--- src/rtl/state_sequencer_if.sv ---
// Board-side signal bundle for state_sequencer: raw button/switch inputs in,
// registered state and pulse outputs back to the output decoder.
// There is no valid/ready handshake on this bundle. The inputs are level
// signals sampled every clock. The outputs are registered and change only on
// the rising edge of clk.
interface state_sequencer_if;
  logic       btn_step;
  logic       dir;
  logic       auto_en;
  logic       load;
  logic [2:0] load_val;
  logic [2:0] current;
  logic       step_pulse;
  logic       wrap;

  modport master (
    output btn_step, dir, auto_en, load, load_val,
    input  current, step_pulse, wrap
  );

  modport slave (
    input  btn_step, dir, auto_en, load, load_val,
    output current, step_pulse, wrap
  );
endinterface

--- src/rtl/state_sequencer.sv ---
// Produces the 3-bit displayed state. The state steps on a debounced button
// press, on an auto-advance timer, or on a direct load. Every output is
// registered, so no input reaches an output combinationally.
module state_sequencer #(
  parameter int DEBOUNCE_CYCLES = 4,
  parameter int AUTO_PERIOD     = 8,
  parameter int MAX_STATE       = 7
) (
  input  logic               clk,
  input  logic               rst_n,
  state_sequencer_if.slave   bus
);

  localparam int DW = (DEBOUNCE_CYCLES > 2) ? $clog2(DEBOUNCE_CYCLES) : 1;
  localparam int AW = (AUTO_PERIOD > 2) ? $clog2(AUTO_PERIOD) : 1;
  localparam logic [DW-1:0] DEB_LAST  = DW'(DEBOUNCE_CYCLES - 1);
  localparam logic [AW-1:0] AUTO_LAST = AW'(AUTO_PERIOD - 1);
  // A 4-bit copy of the limit keeps the range checks meaningful when the
  // limit is 7.
  localparam logic [3:0]    MAX_W     = 4'(MAX_STATE);
  localparam logic [2:0]    MAX_S     = 3'(MAX_STATE);

  logic          sync1, sync2;
  logic          deb, deb_d;
  logic [DW-1:0] deb_cnt;
  logic [AW-1:0] auto_cnt;
  logic [2:0]    cur_q, cur_next;
  logic          step_q, step_next;
  logic          wrap_q, wrap_next;
  logic          man_req, auto_req, step_req;

  // Two-flop synchronizer for the asynchronous push-button.
  always_ff @(posedge clk or negedge rst_n) begin
    if (!rst_n) begin
      sync1 <= 1'b0;
      sync2 <= 1'b0;
    end else begin
      sync1 <= bus.btn_step;
      sync2 <= sync1;
    end
  end

  // The debounced level flips only after DEBOUNCE_CYCLES consecutive
  // disagreeing samples. deb_d delays it so that a press can be detected.
  always_ff @(posedge clk or negedge rst_n) begin
    if (!rst_n) begin
      deb     <= 1'b0;
      deb_d   <= 1'b0;
      deb_cnt <= '0;
    end else begin
      deb_d <= deb;
      if (sync2 == deb) begin
        deb_cnt <= '0;
      end else if (deb_cnt < DEB_LAST) begin
        deb_cnt <= deb_cnt + 1'b1;
      end else begin
        deb     <= sync2;
        deb_cnt <= '0;
      end
    end
  end

  // The auto-advance timer counts 0..AUTO_PERIOD-1 while enabled and is held
  // at 0 while auto_en is low.
  always_ff @(posedge clk or negedge rst_n) begin
    if (!rst_n) begin
      auto_cnt <= '0;
    end else if (!bus.auto_en || auto_cnt == AUTO_LAST) begin
      auto_cnt <= '0;
    end else begin
      auto_cnt <= auto_cnt + 1'b1;
    end
  end

  assign man_req  = deb & ~deb_d;
  assign auto_req = bus.auto_en & (auto_cnt == AUTO_LAST);
  assign step_req = man_req | auto_req;

  // Next state: load wins over a step, and a step can wrap in either direction.
  always_comb begin
    cur_next  = cur_q;
    step_next = 1'b0;
    wrap_next = 1'b0;
    if (bus.load) begin
      cur_next = ({1'b0, bus.load_val} > MAX_W) ? MAX_S : bus.load_val;
    end else if (step_req) begin
      step_next = 1'b1;
      if ({1'b0, cur_q} > MAX_W) begin
        cur_next  = 3'd0;
        wrap_next = 1'b1;
      end else if (bus.dir) begin
        if (cur_q == MAX_S) begin
          cur_next  = 3'd0;
          wrap_next = 1'b1;
        end else begin
          cur_next = cur_q + 3'd1;
        end
      end else begin
        if (cur_q == 3'd0) begin
          cur_next  = MAX_S;
          wrap_next = 1'b1;
        end else begin
          cur_next = cur_q - 3'd1;
        end
      end
    end
  end

  // Registered state and the one-cycle step/wrap pulses.
  always_ff @(posedge clk or negedge rst_n) begin
    if (!rst_n) begin
      cur_q  <= 3'd0;
      step_q <= 1'b0;
      wrap_q <= 1'b0;
    end else begin
      cur_q  <= cur_next;
      step_q <= step_next;
      wrap_q <= wrap_next;
    end
  end

  assign bus.current    = cur_q;
  assign bus.step_pulse = step_q;
  assign bus.wrap       = wrap_q;

endmodule
--- src/flat_wrapper.sv ---
// flat-port wrapper written by rule: the top's interface ports become plain ports
module state_sequencer_flat 
#(
  parameter int DEBOUNCE_CYCLES = 4,
  parameter int AUTO_PERIOD     = 8,
  parameter int MAX_STATE       = 7
)
  (clk, rst_n, bus_btn_step, bus_dir, bus_auto_en, bus_load, bus_load_val, bus_current, bus_step_pulse, bus_wrap);
  state_sequencer_if bus_i ();
  input  logic clk;
  input  logic rst_n;
  input wire logic [$bits(bus_i.btn_step)-1:0] bus_btn_step;
  input wire logic [$bits(bus_i.dir)-1:0] bus_dir;
  input wire logic [$bits(bus_i.auto_en)-1:0] bus_auto_en;
  input wire logic [$bits(bus_i.load)-1:0] bus_load;
  input wire logic [$bits(bus_i.load_val)-1:0] bus_load_val;
  output wire logic [$bits(bus_i.current)-1:0] bus_current;
  output wire logic [$bits(bus_i.step_pulse)-1:0] bus_step_pulse;
  output wire logic [$bits(bus_i.wrap)-1:0] bus_wrap;
  assign bus_i.btn_step = bus_btn_step;
  assign bus_i.dir = bus_dir;
  assign bus_i.auto_en = bus_auto_en;
  assign bus_i.load = bus_load;
  assign bus_i.load_val = bus_load_val;
  assign bus_current = bus_i.current;
  assign bus_step_pulse = bus_i.step_pulse;
  assign bus_wrap = bus_i.wrap;
  state_sequencer #(.DEBOUNCE_CYCLES(DEBOUNCE_CYCLES), .AUTO_PERIOD(AUTO_PERIOD), .MAX_STATE(MAX_STATE)) u_core (.clk(clk), .rst_n(rst_n), .bus(bus_i));
endmodule
--- config.mk ---
export PLATFORM = asap7
export DESIGN_NAME = state_sequencer_flat
export DESIGN_NICKNAME = d
export VERILOG_FILES = /design/src/rtl/state_sequencer_if.sv /design/src/rtl/state_sequencer.sv /design/src/flat_wrapper.sv
export SDC_FILE = /design/constraint.sdc
export NUM_CORES = 1
export LEC_CHECK = 0
export BUFFER_PORTS_ARGS = -buffer_cell BUFx2_ASAP7_75t_R
export CELL_PAD_IN_SITES_DETAIL_PLACEMENT = 1
export CELL_PAD_IN_SITES_GLOBAL_PLACEMENT = 1
export CORE_MARGIN = 2
export CORE_UTILIZATION = 47
export CORNER = BC
export CTS_BUF_LIST = BUFx16f_ASAP7_75t_R
export DETAILED_ROUTE_END_ITERATION = 7
export PLACE_DENSITY = 0.92
export REMOVE_ABC_BUFFERS = 1
export SLEW_MARGIN = 30
export SYNTH_ARGS = -nofsm -noshare
export SYNTH_HDL_FRONTEND = slang
export SYNTH_SLANG_ARGS = --single-unit
--- constraint.sdc ---
# times in ps, capacitances in fF
create_clock -name clk -period 445 [get_ports clk]
set_clock_uncertainty 10 [all_clocks]
set_input_delay 44.5 -clock clk [delete_from_list [all_inputs] [get_ports clk]]
set_output_delay 44.5 -clock clk [all_outputs]
set_load 2 [all_outputs]
==> results of run 1 <==
-- power by group --
group / leakage [nW] / total [mW] / internal, mW / switching, mW
Combinational: 3.88 / 0.0724 / 0.0384 / 0.0340
Sequential: 1.59 / 0.0741 / 0.0583 / 0.0158
Clock: 1.01 / 0.0842 / 0.0621 / 0.0222
Total: 6.48 / 0.231 / 0.159 / 0.0720
-- cell usage after synthesis (all sizes together) --
cell       instances
AOI21              2
TIEHI              1
OR4                2
AO32               1
BUF                1
AND2               6
INV               11
AO211              1
AND4               2
XNOR2              2
OR3                3
NAND2              2
OR2                1
AO21               3
NOR2               5
OA221              1
XOR2               4
DFFASRHQN         14
-- worst paths after layout --
path / startpoint / to / cells after the start
max in group asynchronous: rst_n / u_core.auto_cnt[2]$_DFF_PN0_ / 1
max: u_core.bus.current[0]$_DFFE_PN0P_ / bus_current[0] / 2
min reg2reg: u_core.sync1$_DFF_PN0_ / u_core.sync2$_DFF_PN0_ / 1
min in group asynchronous: rst_n / u_core.sync1$_DFF_PN0_ / 1
min: bus_btn_step / u_core.sync1$_DFF_PN0_ / 1
max reg2reg: u_core.auto_cnt[0]$_DFF_PN0_ / u_core.bus.current[2]$_DFFE_PN0P_ / 4
-- per-layer routing --
| layer | vias to the layer above | global-route usage (%) | part of all wire (%) |
|---|---|---|---|
| M1 | 237 | - | - |
| M2 | 356 | 6.14 | 32 |
| M3 | 37 | 7.64 | 52 |
| M4 | 13 | 2.14 | 9.8 |
| M5 | 0 | 2.44 | 6.0 |
| M6 | 0 | 0 | 0 |
| M7 | - | 0 | 0 |
-- layout make-up --
type / count / area, sq um / share of cell area (%)
tap: 32 / 0.933 / 6.95
clock buffer: 3 / 0.962 / 7.17
clock inverter: 1 / 0.0583 / 0.434
timing repair buffer: 13 / 0.948 / 7.06
sequential: 14 / 5.31 / 39.5
multi-input combinational: 35 / 4.04 / 30.1
tie: 14 / 0.612 / 4.56
inverter: 11 / 0.569 / 4.23
-- worst reg2reg max path: stages, from the launching register on --
cell,delay [ps]
DFFASRHQNx1,51
NOR2x2,14
AO32x2,37
NAND2x1,20
OA221x2,19
-- registers in the layout, summed over array words and instances, names as in the netlist --
register	count
u_core.sync2	1
u_core.bus.current	3
u_core.deb	1
u_core.deb_d	1
u_core.bus.step_pulse	1
u_core.deb_cnt	2
u_core.auto_cnt	3
u_core.sync1	1
u_core.bus.wrap	1
-- logic make-up (layout without fill, tap and decap cells) --
logic type / after synthesis / after routing / synth area share, %
AND/OR/NAND/NOR: 21 / 21 / 19.3
flip-flops: 14 / 14 / 52.5
buffers and inverters: 12 / 28 / 7.07
AO/OA/AOI/OAI: 8 / 8 / 10.8
XOR/XNOR: 6 / 6 / 9.81
other: 1 / 14 / 0.433
-- layout by cell type (no fill, tap or decap) --
cell	n
AO211x2	1
AO21x1	3
INVx3	2
XOR2x2	3
NOR2x1	4
BUFx16f	3
AND2x2	6
NAND2x1	2
INVx2	3
XNOR2x1	1
DFFASRHQNx1	14
TIEHIx1	14
NOR2x2	1
AOI21x1	2
BUFx2	13
AND4x1	2
OA221x2	1
AO32x2	1
XOR2x1	1
OR4x1	2
OR3x1	3
INVx1	7
OR2x2	1
XNOR2x2	1
-- metrics by stage --
stage / cells / worst slack (ps) / utilization (%)
2_1_floorplan: 74 / 291 / -
3_3_place_gp: 119 / 286 / 63.3
3_5_place_dp: 119 / 283 / 63.3
4_1_cts: 123 / 268 / 68.5
5_1_grt: 123 / 265 / 68.5
6_report: 123 / 269 / 68.5
==> out/metrics.cfg, run 1 <==
[worst_setup_path]
worst-path-buf-inv=2
end_kind=primary output
worstPathArrival_ps=121
rrSetupSlack_ps=281
crit_fanout=6
critPathTopFamily=flip-flops
cp_slowest_stage_delay_ps=64
slowest_stage=DFFASRHQNx1
worstSetupPathType=flip-flop to primary output
setup.worst_path.start_class=flip-flop
crit_chain=INVx3, BUFx2
required_ps=391

[die]
dieHeight_um=8.64
die_w_um=8.64
start_util_pct=51.6
die-area_sq_um=74.6
io_pins=14
rows=16
coreArea_sq_um=19.6

[sta]
hold_violations=0
final.setup.tns_ps=0
drv_slew=0
fin_hold_ws_ps=6.39
rsz0062_at_grt=no
period_needed_ps=176
worstMarginPinSlew_ps=61.4
relSlewSlack_pct=80.8
finalSetupViolations=0
fmax_ghz=5.69
fin_crit_sh_pct=39.5

[clocking]
cts_tree=done
ctsResizeCount=0
cts_inserted_buffers=3
cts_setup_buffers=0
clock_path_buffers=2
clkTransAtPathRegs_ps=7
cts_hold_buf=0
clkLatencyLatePin_ps=28
cts.sinks=14
htreeDepth=1
root_buffer=BUFx16f

[route]
ant_nets=0
num_vias=643
wl_m4_um=21
post-route-drc-count=0
vias_per_cell=5.23
m3_length_um=111
wl_m2_um=68
drt-total-wl_um=215
firstDrtPassIters=4
wl_per_cell_um=1.75
drt_iter0_drc=28

[global_route]
track_usage_pct=3.74
grt_pass1_vias=672
grt_max_degree=15
grt_pass1_wl_um=343
grt_overflow_total=0

[power_and_ir_drop]
finalPower_uw=231
power_density_nw_per_um2=17200
p_leak_nw=6.48
vdd_drop_max_uv=4690

[yosys]
synth_top_area_share_pct=52.5
netlist_area_sq_um=10.1
yosys.cell_types.count=23
synth_area_leaders=DFFASRHQNx1 53%, AND2x2 5.2%, XOR2x2 4.8%
yosys_warnings=1
seq_area_frac_synth_pct=52.5
syn_area_per_cell_sq_um=0.163
synth_top_area_cell=DFFASRHQNx1
synth_seq_cells=14
netlist_instances=62

[worst_hold_path]
hp-class=input port to flip-flop

[final_layout]
syn_to_final_growth_pct=32.9
fin_area_sq_um=13.4
drive_gt1_share_pct=39.6
diodes=0
final_nets=101
fillers=138

[place]
place_area_sq_um=12.4
io_buffers=13
dp_hpwl_um=165
place.gp.congestion=0.497

[flow_run]
drv_cap=0

[run_status]
outcome=finished, final reports clean

Power figures use the tool's default switching activity.
==> run 2, diff against run 1 <==
--- a/config.mk
+++ b/config.mk
@@ -9,11 +9,11 @@
 export CELL_PAD_IN_SITES_DETAIL_PLACEMENT = 1
 export CELL_PAD_IN_SITES_GLOBAL_PLACEMENT = 1
 export CORE_MARGIN = 2
-export CORE_UTILIZATION = 47
+export CORE_UTILIZATION = 44
 export CORNER = BC
 export CTS_BUF_LIST = BUFx16f_ASAP7_75t_R
 export DETAILED_ROUTE_END_ITERATION = 7
-export PLACE_DENSITY = 0.92
+export PLACE_DENSITY = 0.87
 export REMOVE_ABC_BUFFERS = 1
 export SLEW_MARGIN = 30
 export SYNTH_ARGS = -nofsm -noshare
==> constraint.sdc (replaced) <==
# times in ps, capacitances in fF
create_clock -name clk -period 170 [get_ports clk]
set_clock_uncertainty 10 [all_clocks]
set_input_delay 17 -clock clk [delete_from_list [all_inputs] [get_ports clk]]
set_output_delay 17 -clock clk [all_outputs]
set_load 2 [all_outputs]
==> run 2 against run 1 <==
Clock-buffer cell count unchanged; routed wire length decreased by 18%; non-clock buffer count increased by 6; clock power increased to 2.6 times the previous value; highest routed layer unchanged.
==> out/metrics.cfg, run 2 (synthesis gave the netlist of run 1 again) <==
[route]
post-route-drc-count=0  ; unchanged
num_vias=638  ; was 643
drt-total-wl_um=177  ; was 215 um
vias_per_cell=4.87  ; was 5.23
drt_iter0_drc=17  ; was 28
ant_nets=0  ; unchanged
firstDrtPassIters=2  ; was 4
wl_per_cell_um=1.35  ; was 1.75 um

[worst_setup_path]
crit_start=u_core.auto_cnt[0]$_DFF_PN0_  ; was u_core.bus.current[0]$_DFFE_PN0P_
crit_fanout=5  ; was 6
end_kind=flip-flop  ; was primary output
r2r-start=u_core.auto_cnt[0]$_DFF_PN0_  ; unchanged
worstSetupPathType=flip-flop to flip-flop  ; was flip-flop to primary output
worstPathArrival_ps=164  ; was 121 ps
required_ps=173  ; was 391 ps
setup.worst_path.start_class=flip-flop  ; unchanged

[clocking]
clkTransAtPathRegs_ps=7  ; about the same
cts_tree=done  ; unchanged
root_buffer=BUFx16f  ; unchanged
cts_inserted_buffers=3  ; unchanged
htreeDepth=1  ; unchanged
cts.sinks=14  ; unchanged
ctsResizeCount=0  ; unchanged
clkLatencyLatePin_ps=27  ; was 28 ps
clock_path_buffers=2  ; unchanged

[final_layout]
layout_commonest_cell=BUFx2
diodes=0  ; unchanged
mostFrequentLayoutCells=18 x BUFx2, 14 x DFFASRHQNx1, 14 x TIEHIx1  ; was 14 x DFFASRHQNx1, 14 x TIEHIx1, 13 x BUFx2
post-route-util_pct=64.6  ; was 68.5%
final_nets=107  ; was 101
drive_gt1_share_pct=43.3  ; was 39.6%
fillers=152  ; was 138
syn_to_final_growth_pct=38.0  ; was 32.9%

[sta]
drv_slew=0  ; unchanged
fmax_ghz=6.22
period_needed_ps=161
final.setup.tns_ps=0  ; unchanged
hold_violations=0  ; unchanged
worstMarginPinSlew_ps=56.9  ; was 61.4 ps
fin_crit_sh_pct=94.6
finalSetupViolations=0  ; unchanged
relSlewSlack_pct=82.2  ; was 80.8%
rsz0062_at_grt=no  ; unchanged

[global_route]
grt_overflow_total=0  ; unchanged
grt_max_degree=15  ; unchanged
track_usage_pct=3.10  ; was 3.74%
grt_pass1_vias=662  ; was 672
grt_pass1_wl_um=308  ; was 343 um

[place]
dp_hpwl_um=154  ; was 165 um
io_buffers=13  ; unchanged
place.gp.congestion=0.497  ; about the same

[worst_hold_path]
hp-start=bus_btn_step  ; unchanged
hp-class=input port to flip-flop  ; unchanged

[die]
rows=17  ; was 16
coreArea_sq_um=21.6  ; was 19.6 sq um
io_pins=14  ; unchanged
die-area_sq_um=77.3  ; was 74.6 sq um
start_util_pct=46.9  ; was 51.6%
die_w_um=8.79  ; was 8.64 um
dieHeight_um=8.79  ; was 8.64 um

[run_status]
outcome=finished, final reports clean  ; unchanged

[flow_run]
drv_cap=0  ; unchanged

[power_and_ir_drop]
p_leak_nw=6.76  ; was 6.48 nW
power_density_nw_per_um2=43400  ; was 17200 nW/um^2
vdd_drop_max_uv=21200  ; was 4690 uV

==> run 2: area by class of cell <==
cell class	instances	area, sq um	area share (%)
Sequential cell	14	5.31	38.1
Multi-Input combinational cell	35	4.04	29.0
Timing Repair Buffer	19	1.40	10.0
Tap cell	34	0.991	7.11
Inverter	11	0.569	4.08
Clock inverter	1	0.0583	0.418
Tie cell	14	0.612	4.39
Clock buffer	3	0.962	6.90
==> run 2: report_power, final <==
part | internal [mW] | switching, mW
logic | 0.107 | 0.0887
registers | 0.153 | 0.0391
clock network | 0.163 | 0.0551
total | 0.422 | 0.183
==> run 2: through the flow <==
step | instance area [sq um] | power (mW) | setup slack [ps] | hold WS, ps | instances
after global routing | 13.9 | 0.624 | 5.70 | 2.71 | 131
after global placement | 12.6 | 0.382 | 12.9 | 8.13 | 122
after CTS | 13.9 | 0.608 | 9.12 | 2.68 | 131
after floorplan | 10.5 | 0.342 | 15.8 | -9.90 | 74
after detailed placement | 12.6 | 0.387 | 9.80 | 8.17 | 122
final | 13.9 | 0.605 | 9.16 | 2.84 | 131
==> run 2: final timing paths <==
path                                                           to  slack (ps)  cells past startpoint
worst max-delay path            u_core.bus.current[2]$_DFFE_PN0P_           9                      4
worst min-delay path                       u_core.sync1$_DFF_PN0_           3                      3
worst max register to register  u_core.bus.current[2]$_DFFE_PN0P_           9                      4
worst min register to register             u_core.sync2$_DFF_PN0_          22                      1
max in group asynchronous               u_core.bus.wrap$_DFF_PN0_         132                      3
min in group asynchronous                  u_core.sync1$_DFF_PN0_           5                      3
==> run 2: repair_timing <==
action                                 CTS  global route
hold buffers                             5             0
endpoints found under the hold margin   18             0
setup buffers                            0             0
==> run 2: worst max-delay path: stages (launching register included) <==
cell and delay, ps:
DFFASRHQNx1 50, NOR2x2 13, AO32x2 36, NAND2x1 18, OA221x2 19
==> run 2: per-layer routing <==
metal	wire length (um)	track usage [%]	share of wire (%)	up-vias
M1	-	-	-	250
M2	65	5.87	37	339
M3	85	6.28	48	37
M4	19	1.90	11	12
M5	7	1.07	4.0	0
M6	0	0	0	0
M7	0	0	0	-
==> run 3, diff against run 2 <==
--- a/config.mk
+++ b/config.mk
@@ -5,6 +5,7 @@
 export SDC_FILE = /design/constraint.sdc
 export NUM_CORES = 1
 export LEC_CHECK = 0
+export ABC_AREA = 1
 export BUFFER_PORTS_ARGS = -buffer_cell BUFx2_ASAP7_75t_R
 export CELL_PAD_IN_SITES_DETAIL_PLACEMENT = 1
 export CELL_PAD_IN_SITES_GLOBAL_PLACEMENT = 1
@@ -13,7 +14,7 @@
 export CORNER = BC
 export CTS_BUF_LIST = BUFx16f_ASAP7_75t_R
 export DETAILED_ROUTE_END_ITERATION = 7
-export PLACE_DENSITY = 0.87
+export PLACE_DENSITY = 0.88
 export REMOVE_ABC_BUFFERS = 1
 export SLEW_MARGIN = 30
 export SYNTH_ARGS = -nofsm -noshare
==> run 3 against run 2 <==
Cell area grew 7.5%; maximum frequency increased by 3.0%; power fell by 3.0%; critical path type unchanged; critical endpoint is now u_core.bus.current[1]$_DFFE_PN0P_.
==> out/metrics.cfg, run 3 <==
[run_status]
outcome=finished, final reports clean  ; unchanged

[clocking]
cts_tree=done  ; unchanged
cts.sinks=14  ; unchanged
clkLatencyLatePin_ps=28  ; was 27 ps
cts_inserted_buffers=3  ; unchanged
clkTransAtPathRegs_ps=8  ; was 7 ps
clock_path_buffers=2  ; unchanged
htreeDepth=1  ; unchanged
ctsResizeCount=0  ; unchanged
root_buffer=BUFx16f  ; unchanged

[worst_setup_path]
r2r_cells=4  ; unchanged
crit_fanout=5  ; unchanged
r2r-start=u_core.bus.current[0]$_DFFE_PN0P_  ; was u_core.auto_cnt[0]$_DFF_PN0_
end_kind=flip-flop  ; unchanged
worstPathArrival_ps=161  ; was 164 ps
rrSetupSlack_ps=14  ; was 9 ps
r2r_end=u_core.bus.current[1]$_DFFE_PN0P_  ; was u_core.bus.current[2]$_DFFE_PN0P_
crit_start=u_core.bus.current[0]$_DFFE_PN0P_  ; was u_core.auto_cnt[0]$_DFF_PN0_
cp-endpoint=u_core.bus.current[1]$_DFFE_PN0P_  ; was u_core.bus.current[2]$_DFFE_PN0P_
worstSetupPathType=flip-flop to flip-flop  ; unchanged
required_ps=174  ; was 173 ps
setup.worst_path.start_class=flip-flop  ; unchanged

[sta]
relSlewSlack_pct=85.8  ; was 82.2%
fin_crit_sh_pct=91.9  ; was 94.6%
finalSetupViolations=0  ; unchanged
final.setup.tns_ps=0  ; unchanged
worstMarginPinSlew_ps=45.4  ; was 56.9 ps
hold_violations=0  ; unchanged
fmax_ghz=6.40  ; was 6.22 GHz
period_needed_ps=156  ; was 161 ps
drv_slew=0  ; unchanged
rsz0062_at_grt=no  ; unchanged

[final_layout]
drive_gt1_share_pct=34.5  ; was 43.3%
mostFrequentLayoutCells=21 x BUFx2, 14 x DFFASRHQNx1, 14 x TIEHIx1  ; was 18 x BUFx2, 14 x DFFASRHQNx1, 14 x TIEHIx1
finalNonFillerCells=144  ; was 131
diodes=0  ; unchanged
layout_commonest_cell=BUFx2  ; unchanged
syn_to_final_growth_pct=37.4  ; was 38.0%
post-route-util_pct=66.5  ; was 64.6%
final_nets=120  ; was 107

[yosys]
synth_top_area_share_pct=48.7  ; was 52.5%
seq_area_frac_synth_pct=48.7  ; was 52.5%
synth_seq_cells=14  ; unchanged
netlist_area_sq_um=10.9  ; was 10.1 sq um
syn_area_per_cell_sq_um=0.151  ; was 0.163 sq um
async_reset_ff_share_pct=100  ; unchanged
synth_ff_type=DFFASRHQNx1  ; unchanged
synth_most_common_cell=DFFASRHQNx1  ; unchanged
synth_common_cells=14 x DFFASRHQNx1, 13 x INVx1, 8 x NAND2x1  ; was 14 x DFFASRHQNx1, 7 x INVx1, 6 x AND2x2
netlist_instances=72  ; was 62
yosys_warnings=1  ; unchanged
synth_top_area_cell=DFFASRHQNx1  ; unchanged
yosys.cell_types.count=19  ; was 23
synth_area_leaders=DFFASRHQNx1 49%, NAND3x1 8.8%, NAND2x1 6.4%  ; was DFFASRHQNx1 53%, AND2x2 5.2%, XOR2x2 4.8%

[route]
ant_nets=0  ; unchanged
num_vias=751  ; was 638
m3_length_um=136  ; was 85 um
drt_iter0_drc=16  ; was 17
wl_per_cell_um=1.74  ; was 1.35 um
vias_per_cell=5.22  ; was 4.87
post-route-drc-count=0  ; unchanged
wl_m2_um=81  ; was 65 um
firstDrtPassIters=2  ; unchanged
drt-total-wl_um=251  ; was 177 um
wl_m4_um=24  ; was 19 um

[die]
start_util_pct=48.4  ; was 46.9%
coreArea_sq_um=22.6  ; was 21.6 sq um
die_w_um=8.98  ; was 8.79 um
io_pins=14  ; unchanged
dieHeight_um=8.98  ; was 8.79 um
rows=17  ; unchanged
die-area_sq_um=80.6  ; was 77.3 sq um

[global_route]
grt_max_degree=15  ; unchanged
grt_pass1_wl_um=401  ; was 308 um
track_usage_pct=4.17  ; was 3.10%
grt_pass1_vias=791  ; was 662
grt_overflow_total=0  ; unchanged

[power_and_ir_drop]
vdd_drop_max_uv=11500  ; was 21200 uV
p_leak_nw=7.24  ; was 6.76 nW
power_density_nw_per_um2=39200  ; was 43400 nW/um^2

[place]
dp_hpwl_um=148  ; was 154 um
io_buffers=13  ; unchanged
dpl.cell_count=132  ; was 122
place.gp.congestion=0.489  ; was 0.497

[worst_hold_path]
hp-class=input port to flip-flop  ; unchanged

[flow_run]
drv_cap=0  ; unchanged

[run 3: cell types whose count changed after synthesis, moves of 3 or more]
cell | previous run | this run
AND2x2 | 6 | 3
NAND2x1 | 2 | 8
AND3x1 | 0 | 3
NOR3x1 | 0 | 3
OR3x1 | 3 | 0
INVx1 | 7 | 13
NAND3x1 | 0 | 6
[run 3: cell families (layout without fill, tap and decap cells)]
kind of cell           after synthesis  count (layout)  synth area share (%)
flip-flops                          14              14                  48.7
other                                1              14                 0.401
AO/OA/AOI/OAI                       10              10                  9.89
XOR/XNOR                             3               3                  4.41
buffers and inverters               16              41                  7.62
AND/OR/NAND/NOR                     28              28                  29.0
[run 3: layer usage]
layer | vias to the layer above | track usage (%) | share of wire [%]
M6 | 0 | 0 | 0
M3 | 42 | 9.07 | 54
M5 | 0 | 1.88 | 3.6
M4 | 13 | 2.12 | 9.6
M2 | 414 | 7.18 | 32
M1 | 282 | - | -
M7 | - | 0 | 0
[run 3: worst min path at each step]
stage / start / end / slack [ps] / cells past startpoint
2_1_floorplan: rst_n / u_core.auto_cnt[0]$_DFF_PN0_ / -10 / 0
3_3_place_gp: bus_btn_step / u_core.sync1$_DFF_PN0_ / 8 / 1
3_5_place_dp: bus_btn_step / u_core.sync1$_DFF_PN0_ / 8 / 1
4_1_cts: bus_btn_step / u_core.sync1$_DFF_PN0_ / 2 / 3
5_1_grt: bus_btn_step / u_core.sync1$_DFF_PN0_ / 4 / 3
6_report: bus_load_val[0] / u_core.bus.current[0]$_DFFE_PN0P_ / 2 / 4
[run 3: report_power, final]
| part | internal [mW] | leakage (nW) | switching [mW] |
|---|---|---|---|
| clock | 0.163 | 1.01 | 0.0602 |
| sequential | 0.143 | 1.56 | 0.0341 |
| combinational | 0.0898 | 4.66 | 0.0967 |
[run 3: what timing repair did]
item,4_1_cts,5_1_grt
endpoints found under the hold margin,20,0
setup endpoints to repair,0,0
hold buffers,8,0
setup buffers,0,0
[run 3: per-stage QoR]
| stage | worst slack [ps] | hold slack [ps] | power, mW | area (sq um) |
|---|---|---|---|---|
| 6_report | 13.8 | 2.15 | 0.587 | 15.0 |
| 5_1_grt | 10.8 | 3.68 | 0.601 | 15.0 |
| 4_1_cts | 15.7 | 2.37 | 0.582 | 15.0 |
| 3_5_place_dp | 15.5 | 8.24 | 0.358 | 13.4 |
| 3_3_place_gp | 18.9 | 8.09 | 0.354 | 13.4 |
| 2_1_floorplan | 13.5 | -9.90 | 0.319 | 11.4 |
[run 3: area by class of cell]
class | count | area (sq um)
tie cells | 14 | 0.612
well taps | 34 | 0.991
fillers | 170 | 7.57
multi-input cells | 41 | 4.72
flip-flops and latches | 14 | 5.31
clock buffers | 3 | 0.962
clock inverters | 1 | 0.0583
inverters | 15 | 0.714
repair buffers | 22 | 1.62
[run 3: worst max-delay path, stage by stage, from the launching register on]
cell and delay, ps:
DFFASRHQNx1 57, XOR2x2 32, XOR2x2 24, NAND2x1 8, NAND3x1 10
